## config.mk

```make
export PLATFORM = asap7
export DESIGN_NAME = stand_dff
export DESIGN_NICKNAME = d
export VERILOG_FILES = /design/src/rtl/stand_dff.sv
export SDC_FILE = /design/constraint.sdc
export NUM_CORES = 1
export LEC_CHECK = 0
export BUFFER_PORTS_ARGS = -buffer_cell BUFx2_ASAP7_75t_R
export CORE_ASPECT_RATIO = 0.75
export CORE_MARGIN = 1.5
export CORE_UTILIZATION = 30
export CORNER = BC
export CTS_CLUSTER_DIAMETER = 50
export DETAILED_ROUTE_END_ITERATION = 6
export PLACE_DENSITY = 0.56
export SLEW_MARGIN = 0
export SYNTH_ARGS = -nofsm -noshare
export SYNTH_HDL_FRONTEND = slang
export SYNTH_SLANG_ARGS = --single-unit
export TNS_END_PERCENT = 20
```

## constraint.sdc

```tcl
# times in ps, capacitances in fF
create_clock -name U -period 208 [get_ports U]
set_input_delay 52 -clock U [delete_from_list [all_inputs] [get_ports U]]
set_output_delay 52 -clock U [all_outputs]
set_load 2 [all_outputs]
```

## src/rtl/stand_dff.sv

```systemverilog
// Tube-style edge-triggered D flip-flop with inertial output delays, stepped by the U tick.
// Also keeps a sticky flag for trigger edges that arrive before D has settled.
module stand_dff #(
  parameter int unsigned TSU  = 20,
  parameter int unsigned TPLH = 280,
  parameter int unsigned TPHL = 28,
  parameter int unsigned CW   = 9
) (
  input  logic U,
  input  logic _RESET,
  input  logic T,
  input  logic D,
  input  logic _PS,
  input  logic _PC,
  output logic Q,
  output logic _Q,
  output logic VIOL,
  input  logic VCLR
);

  localparam logic [CW-1:0] TsuC  = CW'(TSU);
  localparam logic [CW-1:0] PlhM1 = CW'(TPLH - 1);
  localparam logic [CW-1:0] PhlM1 = CW'(TPHL - 1);

  logic          s_q, s_d;
  logic          t_prev_q;
  logic          d_prev_q;
  logic [CW-1:0] dage_q, dage_d;
  logic          viol_q, viol_d;
  logic          q_q, q_d;
  logic          nq_q, nq_d;
  logic [CW-1:0] q_cnt_q, q_cnt_d;
  logic [CW-1:0] nq_cnt_q, nq_cnt_d;

  logic trise;
  logic ctrl_idle;
  logic both_low;
  logic d_changed;
  logic tq, tnq;

  always_comb begin
    trise     = T & ~t_prev_q;
    ctrl_idle = _PS & _PC;
    both_low  = ~_PS & ~_PC;
    d_changed = D ^ d_prev_q;

    s_d = s_q;
    if (!_PS && _PC) begin
      s_d = 1'b1;
    end else if (!_PC && _PS) begin
      s_d = 1'b0;
    end else if (ctrl_idle && trise) begin
      s_d = D;
    end

    // Age of D in ticks, saturating once the setup window is satisfied.
    dage_d = dage_q;
    if (d_changed) begin
      dage_d = '0;
    end else if (dage_q < TsuC) begin
      dage_d = dage_q + 1'b1;
    end

    viol_d = viol_q;
    if (trise && ctrl_idle && (d_changed || (dage_q < TsuC))) begin
      viol_d = 1'b1;
    end else if (VCLR) begin
      viol_d = 1'b0;
    end

    // Both controls low drives both tube outputs high.
    tq  = s_q | both_low;
    tnq = ~s_q | both_low;
  end

  always_comb begin
    q_d     = q_q;
    q_cnt_d = '0;
    if (tq != q_q) begin
      if (q_cnt_q == (tq ? PlhM1 : PhlM1)) begin
        q_d = tq;
      end else begin
        q_cnt_d = q_cnt_q + 1'b1;
      end
    end
  end

  always_comb begin
    nq_d     = nq_q;
    nq_cnt_d = '0;
    if (tnq != nq_q) begin
      if (nq_cnt_q == (tnq ? PlhM1 : PhlM1)) begin
        nq_d = tnq;
      end else begin
        nq_cnt_d = nq_cnt_q + 1'b1;
      end
    end
  end

  always_ff @(posedge U) begin
    if (!_RESET) begin
      s_q      <= 1'b0;
      t_prev_q <= T;
      d_prev_q <= D;
      dage_q   <= '0;
      viol_q   <= 1'b0;
      q_q      <= 1'b0;
      nq_q     <= 1'b1;
      q_cnt_q  <= '0;
      nq_cnt_q <= '0;
    end else begin
      s_q      <= s_d;
      t_prev_q <= T;
      d_prev_q <= D;
      dage_q   <= dage_d;
      viol_q   <= viol_d;
      q_q      <= q_d;
      nq_q     <= nq_d;
      q_cnt_q  <= q_cnt_d;
      nq_cnt_q <= nq_cnt_d;
    end
  end

  assign Q    = q_q;
  assign _Q   = nq_q;
  assign VIOL = viol_q;

endmodule

```

==> After elaboration in Yosys (flattened, before gate mapping) <==
Cells that the tools add are included.
{ "word_totals": {"reg_bits": 33, "inputBits": 7, "output_inout_bits": 3, "wordCells": 51} }
{ "classes": {"add_sub_neg": 3, "n_lt_le_gt_ge": 1, "n_eq_ne": 4, "n_mux": 7, "n_bitwise": 13, "n_reduce_logical": 14} }
{ "ops": {"columns": ["cell", "count"], "rows": [
  ["adder 9 x 1 -> 9 bit (second input constant)", 3],
  ["equality test 9 bit", 2],
  ["2-to-1 mux 9 bit", 2],
  ["less-than comparator 9 x 5 -> 1 bit (second input constant)", 1],
  ["inverter 1 bit", 7],
  ["OR reduction 3 bit", 2],
  ["2-to-1 mux 1 bit", 5],
  ["logical AND 1 bit", 4],
  ["AND reduction 2 bit", 2],
  ["AND 1 bit", 3],
  ["nonzero test 3 bit", 1],
  ["zero test 1 bit", 2],
  ["inequality test 1 bit", 2],
  ["OR 1 bit", 2],
  ["nonzero test 2 bit", 1],
  ["OR reduction 2 bit", 1],
  ["logical OR 1 bit", 1],
  ["bitwise XOR 1 bit", 1]
]} }

==> Longest topological paths before layout <==
Gate-level depths: netlist (run 1).
{ "depth": {"ltp_word": 6, "depth_mapped": 5, "ltp_nobuf": 4} }

==> Worst setup path after synthesis (run 1) <==
No wires, ideal clock.
{ "synth_path": {"path_type": "reg-to-reg", "startpoint": "reg nq_cnt_q[0]", "endpoint": "reg nq_cnt_q[8]", "setup_time_ps": 15.4, "t_arrival_ps": 166.0, "required_time_ps": 192.6, "slack_ps": 26.6, "stages_incl_launch_ff": 5, "n_path_buf": 0, "synth_period_minus_slack_ps": 181.4, "cell_sequence": "DFFHQNx1 OR5x1 OR4x1 XOR2x2 AND3x1"} }
{ "synth_via": {"elab_chain_len": 2, "elab_cells_between_ends": 3, "cone_classes": "add/sub (1); eq/ne (1); reduce/logical (1)"} }
{ "synth_rtl": {"columns": ["element", "line", "source"], "rows": [
  ["from (decl)", "33", "logic [CW-1:0] nq_cnt_q, nq_cnt_d;"],
  ["from (signal assigned)", "120", "nq_cnt_q <= nq_cnt_d;"],
  ["branches (longest 2 deep; another with adder 9 x 1 -> 9 bit)", null, null]
]} }
Several ways; the timed one is not identified.
A chain may end at the register's enable or synchronous reset.

==> Final worst setup path (run 1) <==
{ "layout_path": {"startpoint": "reg q_cnt_q[0]", "endpoint": "reg q_cnt_q[5]"} }
{ "layout_via": {"elab_chain_len": 2, "elab_cells_between_ends": 3, "cone_classes": "add/sub (1); eq/ne (1); reduce/logical (1)"} }
{ "layout_rtl": {"columns": ["element", "line", "source"], "rows": [
  ["from (decl)", "32", "logic [CW-1:0] q_cnt_q, q_cnt_d;"],
  ["from (signal assigned)", "119", "q_cnt_q <= q_cnt_d;"],
  ["branches (longest 2 deep; another with adder 9 x 1 -> 9 bit)", null, null]
]} }
Several ways; the timed one is not identified.

==> impl_metrics.ini, run 1 <==
[timing]
fmax_ghz = 5.47
setup_violations = 0
tightest_slew_ps = 74.8
drv_slew = 0
slew_headroom_pct = 76.6
finalCritPeriodShare_pct = 87.8
min_period_ps = 183
fin_setup_tns_ps = 0
fin_skew_ps = 2.99
hold_viol = 0
whs_ps = 14.9
rsz0062_at_grt = no
setup_ws_ps = 25.3

[setup_path]
path_buf_inv = 0
cp_slowest_cell = DFFHQNx1
critPathArrivalTime_ps = 219
end_kind = flop
path_cells = NOR2x1 -> AND5x2 -> AOI221x1 -> OA211x2
rr_startpoint = q_cnt_q[0]$_SDFF_PP0_
crit_path_start = q_cnt_q[0]$_SDFF_PP0_
cp-endpoint = q_cnt_q[5]$_SDFF_PP0_
ff2ff_path_depth = 4
startpoint_type = flop
cp_top_family = compound AO/OA/AOI/OAI gates
rrSetupSlack_ps = 25
cp.depth = 4
r2r_end = q_cnt_q[5]$_SDFF_PP0_
path_max_fanout = 9
cp.required_ps = 244
cp_slowest_stage_delay_ps = 48
worstSetupPathType = flop to flop

[route]
m4_length_um = 17
wl_m2_um = 160
antenna_left = 0
route.detailed.drc = 0
drt_iter0_drc = 46
viasPerCell = 6.26
dr_wl_m3_um = 150
dr_total_vias = 1396
dr.pass1.iters = 4
routedWlPerCell_um = 1.54
totalWireLength_um = 343

[cts]
cts_buffer_depth = 2
cts-buffers-inserted = 5
clk_pin_slew_ps = 24
cts_resized = 0
insertion_delay_ps = 37
cts_hold_buf = 0
cts_root_buf = BUFx2
cts_tree = built
cts_setup_buffers = 0
htreeDepth = 2
cts.sink_count = 33

[placed_design]
gp_congestion = 0.528
dp_hpwl_um = 259
io_buffers = 9
dpl_cell_area_um2 = 24.2
dp_slack_ps = 16.3

[synth]
synthCells = 153
ys_types = 28
yosys.area.top_type_share_pct = 43.9
ys_ff_latch = 33
synth_xor_area_share_pct = 8.12
synth_compound_area_share_pct = 16.6
synth.area.top_cells = DFFHQNx1, OA211x2, AND4x1
synthAdderAreaFrac_pct = 0
synth_comb_area_leader = simple AND/OR/NAND/NOR gates
synthesis.area_um2 = 21.9
syn_area_per_cell_um2 = 0.143
synth_warnings = 1
synth_area_leader_cell = DFFHQNx1
yosys.area_share.simple_pct = 27.3
synth_nets = 160
seq_area_frac_synth_pct = 43.9

[finish]
nets = 177
antenna_cells = 0
area_growth_pct = 14.3
final_cell_area_um2 = 25.0
multi_input_area_um2 = 11.4
n_fill_cell = 316
drive_gt1_share_pct = 36.3
final_common_cell = DFFHQNx1
regArea_um2 = 9.62
final_cell_mix = DFFHQNx1, INVx1, BUFx2

[power_and_ir_drop]
power_density_mw_per_mm2 = 17800
peakVddDrop_v = 0.00316
p_leak_nw = 15.3

[floorplan]
num_rows = 26
start_util_pct = 31.7
die_h_um = 10.4
core_um2 = 69.0
die_w_um = 12.9
die-area_um2 = 134
io_pins = 10

[min_path]
hold_path.class = primary input to flop

[global_route]
grt_pass1_wl_um = 579
grt_start_max_net_pins = 19
grt-ovfl-total = 0
grt_pass1_vias = 1326
globalRouteTotalUtil_pct = 3.29

[run_status]
outcome = completed

[job]
cap_violations = 0
==> synth_stat cells, drive strengths merged <==
library cell / instances
AOI211: 1
OR2: 3
BUF: 3
INV: 15
NOR2: 11
NOR3: 1
NAND2: 6
AO21: 4
OA211: 11
AND2: 5
AND4: 11
DFFHQN: 33
OR4: 3
OR5: 2
NAND3: 2
XNOR2: 4
AOI221: 1
AND3: 9
XOR2: 7
OAI21: 4
AOI21: 3
OA21: 8
AND5: 3
OR3: 3
==> worst min-delay path by stage <==
stage / startpoint / end / slack [ps] / cells past startpoint
CTS: T / t_prev_q$_DFF_P_ / 14 / 1
global route: T / t_prev_q$_DFF_P_ / 12 / 1
floorplan: dage_q[7]$_SDFFE_PP0N_ / dage_q[7]$_SDFFE_PP0N_ / 35 / 1
finish: T / t_prev_q$_DFF_P_ / 15 / 1
global placement: dage_q[7]$_SDFFE_PP0N_ / dage_q[7]$_SDFFE_PP0N_ / 36 / 1
detailed placement: dage_q[7]$_SDFFE_PP0N_ / dage_q[7]$_SDFFE_PP0N_ / 36 / 1
==> state kept, by name (all words and copies together) (netlist names) <==
signal    cells
nq_cnt_q      9
dage_q        9
q_cnt_q       9
t_prev_q      1
VIOL          1
Q             1
_Q            1
s_q           1
d_prev_q      1
==> area by class of cell <==
| cell class | count | share of cell area [%] |
|---|---|---|
| inverters | 15 | 2.62 |
| flip-flops and latches | 33 | 38.4 |
| multi-input cells | 102 | 45.5 |
| clock buffers | 8 | 3.32 |
| well taps | 52 | 6.06 |
| repair buffers | 13 | 4.02 |
==> kinds of logic (layout without fill, tap and decap cells) <==
logic type      Yosys count  count (layout)
simple gates             59              59
compound gates           32              32
flops                    33              33
buf+inv                  18              36
xor+xnor                 11              11
==> stage by stage <==
step,power [W],instances,util [%]
floorplan,0.000279,153,-
global placement,0.000285,215,35.1
detailed placement,0.000285,215,35.1
CTS,0.000449,223,36.3
global route,0.000457,223,36.3
finish,0.000447,223,36.3
==> routing by layer <==
metal  vias up  global-route usage, %  share of wire [%]
M1         576                      -                  -
M3          44                   5.59                 44
M2         762                   7.79                 47
M5           0                   1.74                4.4
M6           0                      0                  0
M4          14                   1.10                5.0
M7           -                      0                  0
==> power by group <==
| group | internal [W] | switching [W] | leakage [nW] |
|---|---|---|---|
| combinational | 0.0000137 | 0.0000165 | 9.36 |
| clock | 0.0000877 | 0.0000838 | 0.620 |
| sequential | 0.000241 | 0.00000364 | 5.36 |
Power figures use the tool's default switching activity.
==> run 2: changes to the inputs <==
Settings changed: CORE_ASPECT_RATIO 0.75 to 0.8, CORE_UTILIZATION 30 to 45, PLACE_DENSITY 0.56 to not set.
==> impl_metrics.ini, run 2 (synthesized netlist as in run 1, its figures left out) <==
[placed_design]
dp_hpwl_um = 256
dpl.cell_count = 207
dp_slack_ps = 15.6
dpl_cell_area_um2 = 24.0
gp_congestion = 0.531
io_buffers = 9

[job]
cap_violations = 0

[min_path]
hold_end = d_prev_q$_DFF_P_
hold_depth = 1
hold_path.class = primary input to flop
min-delay-start = D

[floorplan]
die-area_um2 = 99.8
num_rows = 22
core_um2 = 46.2
die_h_um = 9.24
die_w_um = 10.8
io_pins = 10
start_util_pct = 47.4

[route]
drt_iter0_drc = 46
routedWlPerCell_um = 1.60
route.detailed.drc = 0
m4_length_um = 20
antenna_left = 0
dr_wl_m3_um = 150
routed.top_layer = M5
dr_total_vias = 1364
dr.pass1.iters = 2
wl_m2_um = 163
viasPerCell = 6.37
totalWireLength_um = 342

[setup_path]
startpoint_type = flop
rrSetupSlack_ps = 27
rr_startpoint = q_cnt_q[0]$_SDFF_PP0_
end_kind = flop
critPathArrivalTime_ps = 217
r2r_end = q_cnt_q[5]$_SDFF_PP0_
ff2ff_path_depth = 4
path_max_fanout = 9
cp.required_ps = 244
worstSetupPathType = flop to flop

[finish]
n_fill_cell = 227
final_cell_mix = DFFHQNx1, INVx1, BUFx2
final_cell_area_um2 = 24.5
final_common_cell = DFFHQNx1
reg_top3 = dage_q x9, nq_cnt_q x9, q_cnt_q x9
stdcell_count = 214
antenna_cells = 0
area_growth_pct = 12.0
drive_gt1_share_pct = 35.9
nets = 177

[cts]
cts_setup_buffers = 0
cts.sink_count = 33
cts_root_buf = BUFx2
clk_pin_slew_ps = 22
cts_resized = 0
cts_tree = built
cts_buffer_depth = 2
cts-buffers-inserted = 5
htreeDepth = 2
cts_hold_buf = 0
insertion_delay_ps = 37

[power_and_ir_drop]
peakVddDrop_v = 0.00412
p_leak_nw = 15.1
power_density_mw_per_mm2 = 16400

[global_route]
grt_pass1_wl_um = 580
grt_pass1_vias = 1359
globalRouteTotalUtil_pct = 4.59
grt-ovfl-total = 0
grt_start_max_net_pins = 19

[timing]
setup_ws_ps = 26.9
fin_setup_tns_ps = 0
hold_viol = 0
min_period_ps = 181
tightest_slew_ps = 75.6
slew_headroom_pct = 76.4
drv_slew = 0
setup_violations = 0
finalCritPeriodShare_pct = 87.1
fin_skew_ps = 2.57
rsz0062_at_grt = no
whs_ps = 15.1
fmax_ghz = 5.52

[run_status]
outcome = completed
==> run 2: report_power, final <==
group           total, W  switching, W  internal, W
clock           0.000127     0.0000766    0.0000501
combinational  0.0000304     0.0000167    0.0000137
sequential      0.000245    0.00000362     0.000241
total           0.000402     0.0000969     0.000305
==> run 2: worst max-delay path, cell delays in order (launching register included) <==
cell and delay [ps]:
DFFHQNx1 48, NOR2x1 18, AND5x2 36, AOI221x1 38, OA211x2 38
==> run 2: layer usage <==
| metal | up-vias | track usage, % |
|---|---|---|
| M2 | 743 | 11.1 |
| M5 | 0 | 1.70 |
| M1 | 577 | - |
| M7 | - | 0 |
| M4 | 10 | 1.96 |
| M6 | 0 | 0 |
| M3 | 34 | 7.92 |
==> run 2: final cells by class <==
cell class	instances	area [um2]	share of cell area, %
repair buffers	13	1.01	4.10
well taps	44	1.28	5.23
multi-input cells	102	11.4	46.5
flip-flops and latches	33	9.62	39.2
inverters	15	0.656	2.68
clock buffers	7	0.554	2.26
==> run 2: how the worst max path moves through the flow <==
stage                        endpoint  cells after the start              startpoint  slack, ps
6_report        q_cnt_q[5]$_SDFF_PP0_                      4   q_cnt_q[0]$_SDFF_PP0_         27
5_1_grt         q_cnt_q[6]$_SDFF_PP0_                      4   q_cnt_q[0]$_SDFF_PP0_         21
3_3_place_gp   nq_cnt_q[6]$_SDFF_PP0_                      5                     _PS         18
2_1_floorplan  nq_cnt_q[8]$_SDFF_PP0_                      4  nq_cnt_q[0]$_SDFF_PP0_         27
4_1_cts         q_cnt_q[5]$_SDFF_PP0_                      4   q_cnt_q[0]$_SDFF_PP0_         28
3_5_place_dp   nq_cnt_q[2]$_SDFF_PP0_                      5                     _PS         16
==> run 2: metrics by stage <==
stage                     power [W]  util [%]
after floorplan            0.000279         -
after global placement     0.000285      51.9
after detailed placement   0.000285      51.9
after CTS                  0.000405      53.1
after global routing       0.000414      53.1
final                      0.000402      53.1
==> run 3: changes to the inputs <==
Settings changed: ABC_AREA set to 1, CORE_MARGIN 1.5 to 1.
==> impl_metrics.ini, run 3 <==
[run_status]
outcome = completed

[setup_path]
cp_slowest_stage_delay_ps = 54
cp.required_ps = 234
rr_startpoint = s_q$_SDFFE_PN0P_
ff2ff_path_depth = 6
path_max_fanout = 9
cp_slowest_cell = DFFHQNx1
end_kind = flop
startpoint_type = flop
path_buf_inv = 1
cp_top_family = compound AO/OA/AOI/OAI gates
critPathArrivalTime_ps = 201
rrSetupSlack_ps = 32
r2r_end = q_cnt_q[7]$_SDFF_PP0_
path_cells = INVx1 -> AOI21x1 -> NAND2x1 -> NAND2x1 -> OAI21x1 -> AOI21x1
worstSetupPathType = flop to flop

[timing]
slew_headroom_pct = 76.9
tightest_slew_ps = 74.0
rsz0062_at_grt = no
fmax_ghz = 5.70
setup_violations = 0
drv_slew = 0
min_period_ps = 176
finalCritPeriodShare_pct = 84.4
hold_viol = 0
fin_setup_tns_ps = 0
fin_skew_ps = 3.08

[placed_design]
io_buffers = 9
dp_hpwl_um = 276
gp_congestion = 0.524
dpl_cell_area_um2 = 27.7
dpl.cell_count = 260

[global_route]
grt-ovfl-total = 0
grt_pass1_wl_um = 608
grt_start_max_net_pins = 12
globalRouteTotalUtil_pct = 5.13
grt_pass1_vias = 1459

[synth]
ys_types = 18
synthAdderAreaFrac_pct = 0
synth_compound_area_share_pct = 16.1
synth_warnings = 1
synth_most_common_cell = NOR2x1
synth-main-ff-cell = DFFHQNx1
yosys.area_share.simple_pct = 32.1
synthCells = 202
synth_area_leader_cell = DFFHQNx1
synth_nets = 209
synthesis.area_um2 = 25.5
synth_xor_area_share_pct = 8.17
yosys.area.top_type_share_pct = 37.7
synth_common_cells = NOR2x1, DFFHQNx1, INVx1
seq_area_frac_synth_pct = 37.7
synthArstFlopShare_pct = 0
synth.area.top_cells = DFFHQNx1, NOR2x1, NAND2x1
ys_ff_latch = 33
syn_area_per_cell_um2 = 0.126
synth_comb_area_leader = simple AND/OR/NAND/NOR gates

[route]
totalWireLength_um = 350
dr_wl_m3_um = 156
drt_iter0_drc = 19
viasPerCell = 5.56
m4_length_um = 21
antenna_left = 0
dr.pass1.iters = 3
routedWlPerCell_um = 1.31
dr_total_vias = 1491
route.detailed.drc = 0
wl_m2_um = 166

[floorplan]
die-area_um2 = 91.0
die_w_um = 10.4
io_pins = 10
die_h_um = 8.73
num_rows = 24
core_um2 = 54.2
start_util_pct = 47.0

[min_path]
hold_path.class = primary input to flop
min-delay-start = T
hold_end = t_prev_q$_DFF_P_
hold_depth = 1

[finish]
drive_gt1_share_pct = 20.9
antenna_cells = 0
final_common_cell = NOR2x1
area_growth_pct = 13.4
fin_util_pct = 53.3
final_cell_mix = NOR2x1, DFFHQNx1, INVx1
final_cell_area_um2 = 28.9
reg_top3 = dage_q x9, nq_cnt_q x9, q_cnt_q x9
stdcell_count = 268
nets = 226

[cts]
htreeDepth = 2
cts_buffer_depth = 2
cts_tree = built
cts_hold_buf = 0
cts.sink_count = 33
clk_pin_slew_ps = 25
cts-buffers-inserted = 5
cts_resized = 0
cts_setup_buffers = 0
insertion_delay_ps = 38
cts_root_buf = BUFx2

[power_and_ir_drop]
peakVddDrop_v = 0.00350
p_leak_nw = 17.4
power_density_mw_per_mm2 = 18300

[job]
cap_violations = 0
-- run 3: cell count changes after synthesis, moves of 5 or more --
cell,previous run,this run
AOI21x1,3,14
OA21x2,8,3
AND3x1,9,2
NOR2x1,11,37
NAND2x1,6,24
AND4x1,11,3
OAI21x1,4,14
INVx1,15,32
OA211x2,11,0
-- run 3: worst max path at each step --
stage	startpoint	endpoint	slack [ps]	cells past startpoint
after CTS	s_q$_SDFFE_PN0P_	q_cnt_q[7]$_SDFF_PP0_	31	6
final	s_q$_SDFFE_PN0P_	q_cnt_q[7]$_SDFF_PP0_	32	6
after global placement	_PS	nq_cnt_q[6]$_SDFF_PP0_	18	7
after global routing	s_q$_SDFFE_PN0P_	q_cnt_q[7]$_SDFF_PP0_	24	6
after detailed placement	_PS	nq_cnt_q[6]$_SDFF_PP0_	16	7
after floorplan	s_q$_SDFFE_PN0P_	q_cnt_q[6]$_SDFF_PP0_	45	6
-- run 3: metrics by stage --
stage | hold slack, ps | total power, W | setup slack (ps)
after global placement | 35.6 | 0.000289 | 18.2
after global routing | 9.87 | 0.000541 | 23.9
final | 11.8 | 0.000528 | 32.4
after floorplan | 34.9 | 0.000281 | 45.5
after detailed placement | 36.0 | 0.000289 | 16.3
after CTS | 11.1 | 0.000533 | 31.0
-- run 3: cell type report --
class,instances,area (um2)
clock buffers,8,1.27
fillers,301,25.3
inverters,34,1.52
multi-input cells,135,14.4
flip-flops and latches,33,9.62
well taps,48,1.40
repair buffers,10,0.744
-- run 3: report_power, final --
group / internal [W] / leakage (nW) / switching [W]
Clock: 0.000161 / 1.13 / 0.0000882
Sequential: 0.000241 / 5.36 / 0.00000348
Combinational: 0.0000142 / 10.9 / 0.0000206
-- run 3: logic make-up (layout without fill, tap and decap cells) --
kind of cell	count (synthesis)	after routing
xor gates and xnor gates	13	13
DFF	33	33
and+or+nand+nor	85	85
AOI/OAI and AO/OA	37	37
buffers and inverters	34	52
-- run 3: routing by layer --
layer / up-vias / share of wire (%) / track usage, %
M5: 0 / 1.4 / 1.54
M2: 782 / 47 / 12.3
M6: 0 / 0 / 0
M1: 659 / - / -
M3: 42 / 45 / 9.20
M4: 8 / 6.0 / 1.98
M7: - / 0 / 0
